File: config.mk
export PLATFORM = ihp-sg13g2
export DESIGN_NAME = lfsr_symbol_gen
export DESIGN_NICKNAME = d
export VERILOG_FILES = /design/src/rtl/lfsr_symbol_gen.sv
export SDC_FILE = /design/constraint.sdc
export NUM_CORES = 1
export LEC_CHECK = 0
export ABC_AREA = 1
export BUFFER_PORTS_ARGS = -buffer_cell sg13g2_buf_2
export CAP_MARGIN = 40
export CORE_AREA = 20 20 154 157
export CTS_BUF_LIST = sg13g2_buf_4
export CTS_CLUSTER_DIAMETER = 50
export CTS_CLUSTER_SIZE = 8
export DETAILED_ROUTE_END_ITERATION = 10
export DIE_AREA = 0 0 174 177
export PLACE_DENSITY = 0.68
export SLEW_MARGIN = 0
export SYNTH_ARGS = -nofsm -noshare
export SYNTH_HDL_FRONTEND = slang
export SYNTH_SLANG_ARGS = --single-unit
export TNS_END_PERCENT = 50
File: constraint.sdc
create_clock -name clock -period 2.7 [get_ports clock]
set_clock_uncertainty 0.2 [all_clocks]
set_input_delay 0.135 -clock clock [delete_from_list [all_inputs] [get_ports clock]]
set_output_delay 0.135 -clock clock [all_outputs]
set_load 0.005 [all_outputs]
File: src/rtl/lfsr_symbol_gen.sv
// Pseudo-random symbol source: Fibonacci LFSR delivering SYM_BITS-bit symbols over valid/ready.
// Optional snapshot/rewind replay support is built when LFSR_REPLAY_EN is defined.
module lfsr_symbol_gen #(
   parameter int          WIDTH    = 64,
   parameter logic [63:0] TAPS     = 64'hD800_0000_0000_0000,
   parameter logic [63:0] SEED     = 64'h3AFE_6029_F15A_5298,
   parameter int          SYM_BITS = 2
) (
   input  logic                clock,
   input  logic                reset_n,
   input  logic                seed_load,
   input  logic [WIDTH-1:0]    seed_in,
   input  logic                sym_req,
   output logic                sym_valid,
   input  logic                sym_ready,
   output logic [SYM_BITS-1:0] sym,
   output logic                busy,
   output logic                lockup,
   input  logic                mark,
   input  logic                rewind
);

   localparam int                CW       = $clog2(SYM_BITS + 1);
   localparam logic [CW-1:0]     LAST     = CW'(SYM_BITS - 1);
   localparam logic [WIDTH-1:0]  TAP_MASK = TAPS[WIDTH-1:0];
   localparam logic [WIDTH-1:0]  SEED_W   = SEED[WIDTH-1:0];

   typedef enum logic [1:0] {
      S_IDLE  = 2'd0,
      S_SHIFT = 2'd1,
      S_VALID = 2'd2
   } state_t;

   state_t           r_state;
   state_t           w_state_nxt;
   logic [CW-1:0]    r_cnt;
   logic [CW-1:0]    w_cnt_nxt;
   logic [WIDTH-1:0] r_q;
   logic [WIDTH-1:0] w_q_nxt;
   logic [WIDTH-1:0] w_q_shift;
   logic             w_fb;
   logic             w_zero_seed;
   logic             r_lockup;
   logic             w_lockup_nxt;
   logic             r_busy;
   logic             r_valid;

   assign w_fb        = ^(r_q & TAP_MASK);
   assign w_q_shift   = {r_q[WIDTH-2:0], w_fb};
   assign w_zero_seed = (seed_in == '0);

`ifdef LFSR_REPLAY_EN
   logic [WIDTH-1:0] r_snap;
   logic [WIDTH-1:0] w_snap_nxt;
`else
   logic w_unused_replay;
   assign w_unused_replay = mark | rewind;
`endif

   // NOTE: every variable gets a default before any branch, so no path leaves one unassigned and no latch is inferred.
   always_comb begin
      w_state_nxt  = r_state;
      w_cnt_nxt    = r_cnt;
      w_q_nxt      = r_q;
      w_lockup_nxt = 1'b0;
`ifdef LFSR_REPLAY_EN
      w_snap_nxt   = r_snap;
`endif
      if (seed_load) begin
         w_lockup_nxt = w_zero_seed;
         w_q_nxt      = w_zero_seed ? SEED_W : seed_in;
         w_state_nxt  = S_IDLE;
         w_cnt_nxt    = '0;
      end
`ifdef LFSR_REPLAY_EN
      else if (r_state == S_IDLE && rewind) begin
         w_q_nxt = r_snap;
      end
      else if (r_state == S_IDLE && mark) begin
         w_snap_nxt = r_q;
      end
`endif
      else begin
         case (r_state)
            S_IDLE: begin
               if (sym_req) begin
                  w_state_nxt = S_SHIFT;
                  w_cnt_nxt   = '0;
               end
            end
            S_SHIFT: begin
               w_q_nxt = w_q_shift;
               if (r_cnt == LAST) begin
                  w_state_nxt = S_VALID;
                  w_cnt_nxt   = '0;
               end else begin
                  w_cnt_nxt = r_cnt + 1'b1;
               end
            end
            S_VALID: begin
               // q stays frozen here so the presented symbol cannot change under the consumer.
               if (sym_ready) begin
                  w_state_nxt = sym_req ? S_SHIFT : S_IDLE;
                  w_cnt_nxt   = '0;
               end
            end
            default: begin
               w_state_nxt = S_IDLE;
               w_cnt_nxt   = '0;
            end
         endcase
      end
   end

   // NOTE: sequential state uses non-blocking assignments so all registers update together from pre-edge values.
   always_ff @(posedge clock) begin
      if (!reset_n) begin
         r_state  <= S_IDLE;
         r_cnt    <= '0;
         r_q      <= SEED_W;
         r_lockup <= 1'b0;
         r_busy   <= 1'b0;
         r_valid  <= 1'b0;
      end else begin
         r_state  <= w_state_nxt;
         r_cnt    <= w_cnt_nxt;
         r_q      <= w_q_nxt;
         r_lockup <= w_lockup_nxt;
         r_busy   <= (w_state_nxt != S_IDLE);
         r_valid  <= (w_state_nxt == S_VALID);
      end
   end

`ifdef LFSR_REPLAY_EN
   always_ff @(posedge clock) begin
      if (!reset_n) begin
         r_snap <= SEED_W;
      end else begin
         r_snap <= w_snap_nxt;
      end
   end
`endif

   assign sym_valid = r_valid;
   assign sym       = r_q[SYM_BITS-1:0];
   assign busy      = r_busy;
   assign lockup    = r_lockup;

endmodule

After elaboration in Yosys (flattened, before gate mapping)

Index checks and enable logic that the tools add are counted.

Add/subtract/negate cells: 1
Multipliers: 0
Divide/modulo/power cells: 0
$lt $le $gt $ge: 0
Eq/ne operators: 6
Shift operators: 0
Multiplexer cells: 13
Bitwise logic cells: 1
Reduce and logical (&&, ||, !) cells: 8

Operator list:

| operator            | number |
|---|---|
| $mux 64             | 3 |
| $logic_not 64->1    | 1 |
| $reduce_xor 64->1   | 1 |
| $mux 2              | 7 |
| $pmux 2 s3          | 2 |
| $eq 2x1->1 const B  | 2 |
| $eq 2x2->1 const B  | 2 |
| $ne 2x2->1 const B  | 2 |
| $reduce_and 2->1    | 2 |
| $reduce_bool 2->1   | 2 |
| $add 2x1->2 const B | 1 |
| $logic_not 2->1     | 1 |
| $reduce_or 2->1     | 1 |
| $mux 1              | 1 |
| $not 1->1           | 1 |

Register bits after elaboration: 71
Bits in latches: 0
Memory bits (writable): 0
Memory bits (read-only): 0
Input port bits: 71
Output and inout bits: 5
Logic and storage cells: 35
Memories kept: 0

Depth between registers and ports, before layout

Gate-level depths: netlist (run 1).

Depth in word-level cells: 5
Gate-level depth with buffers: 10
Gate-level depth less buffers: 9

Worst setup path before layout (run 1)

Ideal clock, no wire load.

Path kind: reg-to-reg
From: register r_state[1]
To: register r_q[47]
Library setup time: 0.126 ns
Arrival: 0.731 ns
Required time: 2.374 ns
Setup slack: 1.643 ns
Stages on the path, launching flop included: 9
Path buffers: 2
Period minus slack after synthesis: 1.057 ns
Cell sequence: dfrbpq_1 > inv_1 > nand2_2 > inv_2 > nor2_1 > buf_4 > buf_8 > a22oi_1 > a21oi_1

Word-level cells in the longest chain between the ends: 2

RTL lines:

| item                               | RTL line | RTL |
|---|---|---|
| from (decl)                        | 34       | `state_t r_state;` |
| from (signal assigned)             | 125      | `r_state <= w_state_nxt;` |
| $eq 2x1->1                         | 84       | `case (r_state)` |
| $reduce_bool 2->1 (no source line) | -        |  |
| to (signal assigned)               | 127      | `r_q <= w_q_nxt;` |
| to (decl)                          | 38       | `logic [WIDTH-1:0] r_q;` |

No other way between the ends.
A chain may end at the register's enable or synchronous reset.

Final worst setup path (run 1)

From: register r_state[1]
To: register r_q[58]

Same word-level chain as after synthesis.

==> flow_metrics.py, run 1 <==
metrics = {
    "outcome": {
        "status": "complete, but fails checks",
        "violations": "max-fanout violations",
    },
    "floorplan": {
        "core_area_mm2": 0.0177,
        "tapCellCount": 0,
        "io_pins": 76,
        "die_area_mm2": 0.0308,
        "die_w_um": 174,
        "die_height_um": 177,
        "initial_utilization": 0.450,
        "rows": 35,
    },
    "placed_design": {
        "dp_cells": 658,
        "post-dp-hpwl_um": 12500,
        "dp_worst_setup_slack_ns": 0.945,
        "portBuffers": 73,
        "gp_congestion": 0.547,
    },
    "routing": {
        "route.detailed.drc": 0,
        "drt_iter0_drc": 186,
        "wl_per_cell_um": 21.8,
        "wl_metal4_um": 456,
        "wl_metal3_um": 6540,
        "firstDrtPassIters": 4,
        "wl_metal2_um": 9410,
        "routed_wl_um": 16400,
        "viasPerCell": 5.13,
        "ant_nets": 0,
        "via_count": 3866,
    },
    "critical_path": {
        "end_kind": "register",
        "required_ns": 2.65,
        "rrSetupSlack_ns": 1.01,
        "critPathKind": "reg -> reg",
        "start_kind": "register",
        "crit_fanout": 7,
        "cp_data_arrival_time_ns": 1.65,
    },
    "grt": {
        "grt_pass1_vias": 4146,
        "grt_max_degree": 17,
        "antenna_found_initial": 0,
        "grt_util_all_layers": 0.0748,
        "grt_pass1_wl_um": 26500,
        "grt_overflow": 0,
    },
    "synthesis": {
        "netlist_area_mm2": 0.00794,
        "yosysWarnings": 1,
        "ys_ff_latch": 70,
        "yosysSeqAreaShare": 0.432,
        "synth.distinct_cells": 28,
        "avgSynthCellArea_um2": 15.8,
        "synth_cells": 502,
    },
    "clock_tree": {
        "clk_pin_slew_worst_paths_ns": 0.04,
        "cts_tree": "done",
        "root_buffer": "buf_4",
        "clock_latency_ns": 0.28,
        "cts_setup_buffers": 0,
        "cts_hold_buf": 69,
        "cts_buffer_depth": 2,
        "cts_htree_levels": 4,
        "cts_buffers": 17,
        "post_cts_resized": 0,
        "clock_sinks": 70,
    },
    "layout": {
        "drive_above_1_share": 0.325,
        "antenna_cells": 0,
        "fin_cells": 754,
        "n_fill_cell": 969,
        "syn2layout_area_growth_pct": 29.1,
        "fin_nets": 817,
    },
    "sta": {
        "rsz0062_at_grt": "false",
        "finalCriticalPeriod_ns": 1.69,
        "fin_ws_ns": 1.01,
        "setup_viol": 0,
        "tns_ns": 0,
        "finalHoldViolCount": 0,
        "fmax_ghz": 0.591,
        "tightest_slew_ns": 0.267,
        "relSlewSlack": 0.893,
        "period_share": 0.627,
        "drv_fanout": 1,
        "drv_slew": 0,
    },
    "pwr": {
        "power.total_uw": 2260,
        "irDropWorstVdd_mv": 2.16,
        "p_leak_uw": 0.526,
        "powerDensity_mw_per_mm2": 221,
    },
    "min_path": {
        "hp-class": "in -> reg",
    },
    "run": {
        "cap_violations": 0,
    },
}
## cells in the final DEF (no fill, tap or decap), drive strengths merged
master,n
a21o,18
a21oi,49
a221oi,17
a22oi,15
buf,141
dfrbpq,70
dlygate4sd3,69
inv,45
nand2,131
nand2b,1
nand3,1
nand3b,1
nor2,81
nor2b,5
nor3,5
o21ai,32
tiehi,70
xnor2,2
xor2,1
## logic make-up after synthesis
| kind of cell | share of synthesized area |
|---|---|
| AO/OA/AOI/OAI | 0.180 |
| XOR/XNOR | 0.00548 |
| buffers and inverters | 0.107 |
| flip-flops | 0.432 |
| other | 0.000914 |
| AND/OR/NAND/NOR | 0.274 |
## flip-flops by register name, indices dropped and copies added (netlist names)
| signal | flops |
|---|---|
| lockup | 1 |
| busy | 1 |
| r_q | 64 |
| r_cnt | 2 |
| r_state | 2 |
## per-layer routing
metal / GRT usage / up-vias / part of all wire
Metal1: - / 2129 / -
Metal2: 0.207 / 1671 / 0.57
Metal3: 0.105 / 66 / 0.40
Metal4: 0 / 0 / 0.028
Metal5: 0 / - / 0
## worst paths after layout
path / end / startpoint / cells past startpoint
max: r_q[58]$_SDFFE_PN0P_ / r_state[1]$_SDFF_PN0_ / 9
min: r_state[1]$_SDFF_PN0_ / sym_ready / 5
min reg2reg: r_cnt[1]$_SDFFE_PP0P_ / r_cnt[1]$_SDFFE_PP0P_ / 1
max reg2reg: r_q[58]$_SDFFE_PN0P_ / r_state[1]$_SDFF_PN0_ / 9
## worst max-delay path, cell delays in order, from the launching register on
cell      delay (ns)
dfrbpq_1        0.21
inv_1           0.05
nand2_2         0.05
inv_2           0.07
nor2_1          0.23
buf_1           0.23
buf_1           0.16
buf_1           0.19
a22oi_1         0.10
a21oi_1         0.08
## per-stage QoR
| step | util | instance area (um^2) | hold slack, ns |
|---|---|---|---|
| finish | 0.581 | 10200 | 0.0197 |
| global route | 0.581 | 10200 | 0.0380 |
| CTS | 0.581 | 10200 | 0.00492 |
| detailed placement | 0.500 | 8820 | 0.0726 |
| global placement | 0.500 | 8820 | 0.0682 |
| floorplan | - | 8440 | 0.0454 |
## synth_stat cells, drive strengths merged
cell type | instances | area [um^2]
nand2 | 131 | 1310
nor2 | 81 | 737
dfrbpq | 70 | 3430
a21oi | 49 | 504
buf | 37 | 653
inv | 35 | 200
o21ai | 32 | 290
a21o | 18 | 229
a221oi | 17 | 247
a22oi | 15 | 163
nor2b | 5 | 45.4
nor3 | 5 | 52.6
xnor2 | 2 | 29.0
nand2b | 1 | 9.07
nand3 | 1 | 9.07
nand3b | 1 | 12.7
tiehi | 1 | 7.26
xor2 | 1 | 14.5
## cell type report
type / instances / area (um^2) / share of cell area
Timing Repair Buffer: 193 / 2160 / 0.211
Multi-Input combinational cell: 359 / 3650 / 0.356
Clock inverter: 10 / 54.4 / 0.00531
Tie cell: 70 / 508 / 0.0496
Sequential cell: 70 / 3430 / 0.335
Inverter: 35 / 200 / 0.0195
Clock buffer: 17 / 247 / 0.0241
## power breakdown
group | total [uW] | internal, uW | switching, uW
combinational | 320 | 157 | 162
clock | 486 | 240 | 246
sequential | 1460 | 1440 | 20.9
total | 2260 | 1830 | 429
Note: power is estimated with default switching activity, not from simulation.
==> run 2: changes to the inputs <==
- ABC_AREA: 1 -> 0
- CORE_AREA: 20 20 154 157 -> 20 20 146 149
- DIE_AREA: 0 0 174 177 -> 0 0 166 169
- PLACE_DENSITY: 0.68 -> 0.71
- clock period: 2.7 -> 1.4 ns (I/O delays scaled with it)
==> flow_metrics.py, run 2 <==
metrics = {
    "grt": {
        "grt_util_all_layers": 0.0824,
        "grt_pass1_wl_um": 26400,
        "grt_pass1_vias": 3976,
        "antenna_found_initial": 0,
        "grt_max_degree": 17,
        "grt_overflow": 0,
    },
    "synthesis": {
        "synth_cells": 416,
        "avgSynthCellArea_um2": 16.7,
        "synthTopCellsByArea": "dfrbpq_1 (49%), a21oi_1 (13%), mux2_1 (8.4%)",
        "yosys.area.top_type_share": 0.495,
        "yosysSeqAreaShare": 0.495,
        "synth_flop_cell": "dfrbpq_1",
        "synth.distinct_cells": 25,
        "ys_ff_latch": 70,
        "synth_top_area_cell": "dfrbpq_1",
        "synthMostInstantiatedCell": "a21oi_1",
        "synthTopCellsByCount": "a21oi_1 (97), dfrbpq_1 (70), nand2_1 (64)",
        "yosysWarnings": 1,
        "netlist_area_mm2": 0.00693,
    },
    "pwr": {
        "power.total_uw": 4380,
        "p_leak_uw": 0.429,
        "powerDensity_mw_per_mm2": 442,
        "power_switching_uw": 812,
        "p_int_uw": 3560,
        "p_seq_frac": 0.648,
        "irDropWorstVdd_mv": 13.8,
        "combPwrFrac": 0.133,
        "p_sw_frac": 0.186,
        "clockPowerShare": 0.220,
    },
    "critical_path": {
        "rr_endpoint": "r_q[39]$_SDFFE_PN0P_",
        "start_kind": "input port",
        "end_kind": "register",
        "critPathKind": "in -> reg",
        "required_ns": 1.35,
        "crit_fanout": 7,
        "rr_startpoint": "r_state[0]$_SDFF_PN0_",
        "cp_data_arrival_time_ns": 1.32,
        "ff2ff_path_depth": 6,
        "rrSetupSlack_ns": 0.06,
    },
    "floorplan": {
        "die_height_um": 169,
        "die_area_mm2": 0.0281,
        "tapCellCount": 0,
        "core_area_mm2": 0.0157,
        "initial_utilization": 0.442,
        "die_w_um": 166,
        "rows": 33,
        "io_pins": 76,
    },
    "placed_design": {
        "portBuffers": 73,
        "dp_cells": 585,
        "post-dp-hpwl_um": 12300,
        "gp_congestion": 0.539,
        "dp_worst_setup_slack_ns": -0.0258,
    },
    "routing": {
        "route.detailed.drc": 0,
        "drt_iter0_drc": 303,
        "viasPerCell": 5.88,
        "wl_per_cell_um": 25.2,
        "routed_wl_um": 17000,
        "via_count": 3968,
        "ant_nets": 0,
        "firstDrtPassIters": 4,
    },
    "clock_tree": {
        "cts_buffer_depth": 2,
        "cts_setup_buffers": 0,
        "clock_latency_ns": 0.29,
        "cts_buffers": 17,
        "cts_tree": "done",
        "root_buffer": "buf_4",
        "clk_pin_slew_worst_paths_ns": 0.04,
        "clock_sinks": 70,
        "cts_htree_levels": 4,
    },
    "min_path": {
        "hp-class": "in -> reg",
        "hold_end": "r_q[4]$_SDFFE_PN1P_",
        "holdPathStages": 3,
        "min_from": "seed_in[4]",
    },
    "layout": {
        "syn2layout_area_growth_pct": 42.9,
        "drive_above_1_share": 0.147,
        "top_register": "r_q",
        "fin_nets": 738,
        "final_common_cell": "a21oi_1",
        "largest_reg_flops": 64,
        "final_cell_mix": "a21oi_1 (97), dlygate4sd3_1 (72), dfrbpq_1 (70), tiehi (70), nand2_1 (64)",
        "final_core_utilization": 0.631,
        "antenna_cells": 0,
        "n_fill_cell": 795,
        "largestRegisters": "r_q x64, r_cnt x2, r_state x2",
        "fin_cells": 675,
    },
    "sta": {
        "fin_ws_ns": 0.0303,
        "finalCriticalPeriod_ns": 1.37,
        "tightest_slew_ns": 0.262,
        "fmax_ghz": 0.730,
        "period_share": 0.978,
        "finalHoldViolCount": 0,
        "setup_viol": 0,
        "drv_fanout": 1,
        "rsz0062_at_grt": "false",
        "relSlewSlack": 0.896,
        "drv_slew": 0,
    },
    "outcome": {
        "violations": "max-fanout violations",
        "status": "complete, but fails checks",
    },
    "run": {
        "cap_violations": 0,
    },
}
run 2: changes by cell type in the layout (fill, tap and decap cells not counted), moves of 18 or more:
cell / before / now
nor2_1: 40 / 7
nor2_2: 41 / 0
o21ai_1: 32 / 2
nand2_2: 99 / 0
a21oi_1: 38 / 97
nor3_1: 4 / 33
mux2_1: 0 / 32
nand2_1: 32 / 64
a22oi_1: 15 / 33
a21o_1: 18 / 0
inv_1: 42 / 14
run 2: what timing repair did:
action / CTS / global route
endpoints found under the setup margin: 6 / 22
pin swaps: 0 / 16
endpoints found under the hold margin: 69 / 14
resized for setup: 1 / 24
hold buffers: 75 / 14
run 2: logic make-up after synthesis:
| group | count (synthesis) | synth area share |
|---|---|---|
| xor gates and xnor gates | 3 | 0.00629 |
| muxes | 32 | 0.0838 |
| other | 1 | 0.00105 |
| and+or+nand+nor | 132 | 0.175 |
| DFF | 70 | 0.495 |
| AOI/OAI and AO/OA | 132 | 0.181 |
| buffers and inverters | 46 | 0.0571 |
run 2: metrics by stage:
step                hold slack [ns]  setup TNS (ns)  area, um^2
floorplan                   -0.0312               0        7430
global placement             0.0477               0        8340
detailed placement           0.0572          -0.107        8350
CTS                          0.0205               0        9880
global route                 0.0183               0        9900
finish                      0.00534               0        9900
run 2: worst max-delay path by stage:
stage | from | to | depth (start not counted)
after detailed placement | seed_in[55] | r_q[7]$_SDFFE_PN1P_ | 7
after CTS | seed_in[34] | r_q[7]$_SDFFE_PN1P_ | 8
after global routing | r_state[0]$_SDFF_PN0_ | r_q[8]$_SDFFE_PN0P_ | 6
after global placement | seed_in[55] | r_q[61]$_SDFFE_PN1P_ | 7
final | seed_in[24] | r_q[7]$_SDFFE_PN1P_ | 8
after floorplan | r_state[0]$_SDFF_PN0_ | r_q[34]$_SDFFE_PN0P_ | 6
run 2: layout make-up:
type,instances,area [um^2],area share
multi-input combinational,299,3130,0.316
tie,70,508,0.0513
timing repair buffer,204,2500,0.253
inverter,5,29.0,0.00293
clock buffer,17,247,0.0249
sequential,70,3430,0.346
clock inverter,10,54.4,0.00550
run 2: per-layer routing:
layer   wire, um  share of wire  up-vias  global-route usage
Metal1         -              -     1995                   -
Metal5         0              0        -                   0
Metal4      1080          0.063        0             0.00391
Metal2      9180           0.54     1820               0.225
Metal3      6770           0.40      153               0.116
run 2: critical path, cell delays in order:
cell	delay, ns
dlygate4sd3_1	0.36
buf_2	0.09
nor4_2	0.14
nand4_1	0.13
or4_1	0.26
buf_8	0.11
buf_8	0.08
a22oi_1	0.08
run 2: power groups by stage:
| stage | clock, uW | combinational, uW | sequential, uW |
|---|---|---|---|
| after floorplan | 0 | 264 | 2850 |
| after global placement | 0 | 433 | 2860 |
| after detailed placement | 0 | 444 | 2860 |
| after CTS | 970 | 570 | 2830 |
| after global routing | 1050 | 633 | 2840 |
| final | 961 | 581 | 2840 |
==> run 3: changes to the inputs <==
- CORE_AREA: 20 20 146 149 -> 20 20 137 140
- CTS_BUF_LIST: sg13g2_buf_4 -> sg13g2_buf_2 sg13g2_buf_4 sg13g2_buf_8
- DIE_AREA: 0 0 166 169 -> 0 0 157 160
- PLACE_DENSITY: 0.71 -> 0.8
==> flow_metrics.py, run 3 (synthesis results as in run 2) <==
metrics = {
    "outcome": {
        "status": "complete, but fails checks",
        "violations": "max-fanout violations, negative setup slack",
    },
    "sta": {
        "whs_ns": 0.0435,
        "tightest_slew_ns": 0.202,
        "finalHoldViolCount": 0,
        "drv_slew": 0,
        "drv_fanout": 1,
        "setup_viol": 8,
        "period_share": 1.01,
        "relSlewSlack": 0.919,
        "finalCriticalPeriod_ns": 1.42,
        "rsz0062_at_grt": "true",
        "fmax_ghz": 0.704,
        "fin_ws_ns": -0.0206,
    },
    "clock_tree": {
        "cts_tree": "done",
        "clk_pin_slew_worst_paths_ns": 0.03,
        "cts_htree_levels": 4,
        "cts_buffer_depth": 2,
        "clock_latency_ns": 0.33,
        "cts_buffers": 17,
        "root_buffer": "buf_4",
        "clock_sinks": 70,
    },
    "placed_design": {
        "gp_congestion": 0.524,
        "portBuffers": 73,
        "post-dp-hpwl_um": 12000,
        "dp_cells": 583,
    },
    "layout": {
        "fin_nets": 754,
        "syn2layout_area_growth_pct": 47.9,
        "final_cell_mix": "a21oi_1 (97), dlygate4sd3_1 (85), buf_2 (76), dfrbpq_1 (70), tiehi (70)",
        "largest_reg_flops": 64,
        "antenna_cells": 0,
        "largestRegisters": "r_q x64, r_cnt x2, r_state x2",
        "top_register": "r_q",
        "final_common_cell": "a21oi_1",
        "fin_cells": 691,
        "drive_above_1_share": 0.177,
    },
    "floorplan": {
        "die_area_mm2": 0.0251,
        "die_w_um": 157,
        "die_height_um": 160,
        "initial_utilization": 0.507,
        "core_area_mm2": 0.0137,
        "tapCellCount": 0,
        "rows": 31,
        "io_pins": 76,
    },
    "routing": {
        "firstDrtPassIters": 5,
        "drt_iter0_drc": 302,
        "viasPerCell": 6.27,
        "route.detailed.drc": 0,
        "via_count": 4332,
        "wl_per_cell_um": 28.2,
        "wl_metal4_um": 2020,
        "wl_metal3_um": 7400,
        "routed_wl_um": 19500,
        "ant_nets": 0,
        "wl_metal2_um": 10100,
    },
    "critical_path": {
        "end_kind": "register",
        "cp_data_arrival_time_ns": 1.42,
        "path_buf_inv": 4,
        "start_kind": "input port",
        "slowest_stage": "dlygate4sd3_1",
        "critPathLaunch": "seed_in[57]",
        "crit_path_frequent_cell": "buf_2",
        "rr_startpoint": "r_state[0]$_SDFF_PN0_",
        "crit_fanout": 8,
        "required_ns": 1.39,
        "path_cells": "dlygate4sd3_1, buf_2, nor4_2, nand4_1, or4_1, buf_2, buf_8, a22oi_1",
        "cpLargestDelayFamily": "buffers and inverters",
        "critPathKind": "in -> reg",
        "slowest_delay_ns": 0.36,
    },
    "grt": {
        "grt_overflow": 0,
        "antenna_found_initial": 0,
        "grt_util_all_layers": 0.104,
        "grt_pass1_vias": 4281,
        "grt_max_degree": 17,
        "grt_pass1_wl_um": 29200,
    },
    "min_path": {
        "hp-class": "in -> reg",
        "min_from": "seed_in[1]",
    },
    "pwr": {
        "irDropWorstVdd_mv": 14.1,
        "powerDensity_mw_per_mm2": 484,
        "p_leak_uw": 0.308,
    },
    "run": {
        "cap_violations": 0,
    },
}
## run 3: cell count changes in the layout (fill, tap and decap cells not counted), moves of 6 or more
cell / before / now
buf_2: 58 / 76
buf_8: 8 / 22
dlygate4sd3_1: 72 / 85
dlygate4sd2_1: 17 / 5
buf_4: 18 / 7
buf_1: 48 / 42
## run 3: worst register-to-register path: cells and delay by family (launching register included)
kind / cells / stage delay, ns
buffers and inverters: 3 / 0.38
multiplexers: 1 / 0.18
AND/OR/NAND/NOR: 2 / 0.20
AO/OA/AOI/OAI: 1 / 0.08
flip-flops: 1 / 0.20
## run 3: worst paths after layout
| path | cells after the start | slack [ns] | endpoint |
|---|---|---|---|
| max reg2reg | 7 | 0.05 | r_q[41]$_SDFFE_PN0P_ |
| min | 7 | 0.04 | r_q[45]$_SDFFE_PN1P_ |
| min reg2reg | 2 | 0.10 | r_cnt[1]$_SDFFE_PP0P_ |
| max | 8 | -0.02 | r_q[30]$_SDFFE_PN1P_ |
## run 3: per-layer routing
layer,GRT usage,part of all wire
Metal5,0,0
Metal4,0.0156,0.10
Metal3,0.136,0.38
Metal2,0.281,0.52
## run 3: report_power, final
group	internal [uW]	total (uW)	switching, uW
Clock	882	1490	603
Combinational	334	629	295
Sequential	2790	2840	51.6
## run 3: repair_timing
| action | 4_1_cts | 5_1_grt |
|---|---|---|
| setup buffers | 0 | 3 |
| pin swaps | 0 | 14 |
| hold endpoints to repair | 69 | 5 |
| endpoints found under the setup margin | 5 | 40 |
| hold buffers | 85 | 5 |
| resized for setup | 1 | 21 |
## run 3: final cells by class
type	count	area, um^2
fillers	529	3420
repair buffers	220	2680
clock buffers	17	392
tie cells	70	508
inverters	5	27.2
flip-flops and latches	70	3430
clock inverters	10	54.4
multi-input cells	299	3150
## run 3: per-stage QoR
step	power, uW	cell area [um^2]	TNS (ns)	setup slack, ns	utilization
3_3_place_gp	3290	8310	0	0.0126	0.608
2_1_floorplan	3110	7430	0	0.256	-
3_5_place_dp	3310	8310	-0.260	-0.0325	0.608
4_1_cts	4890	10100	0	0.00367	0.742
5_1_grt	5090	10200	-0.160	-0.0315	0.750
6_report	4960	10200	-0.0770	-0.0206	0.750
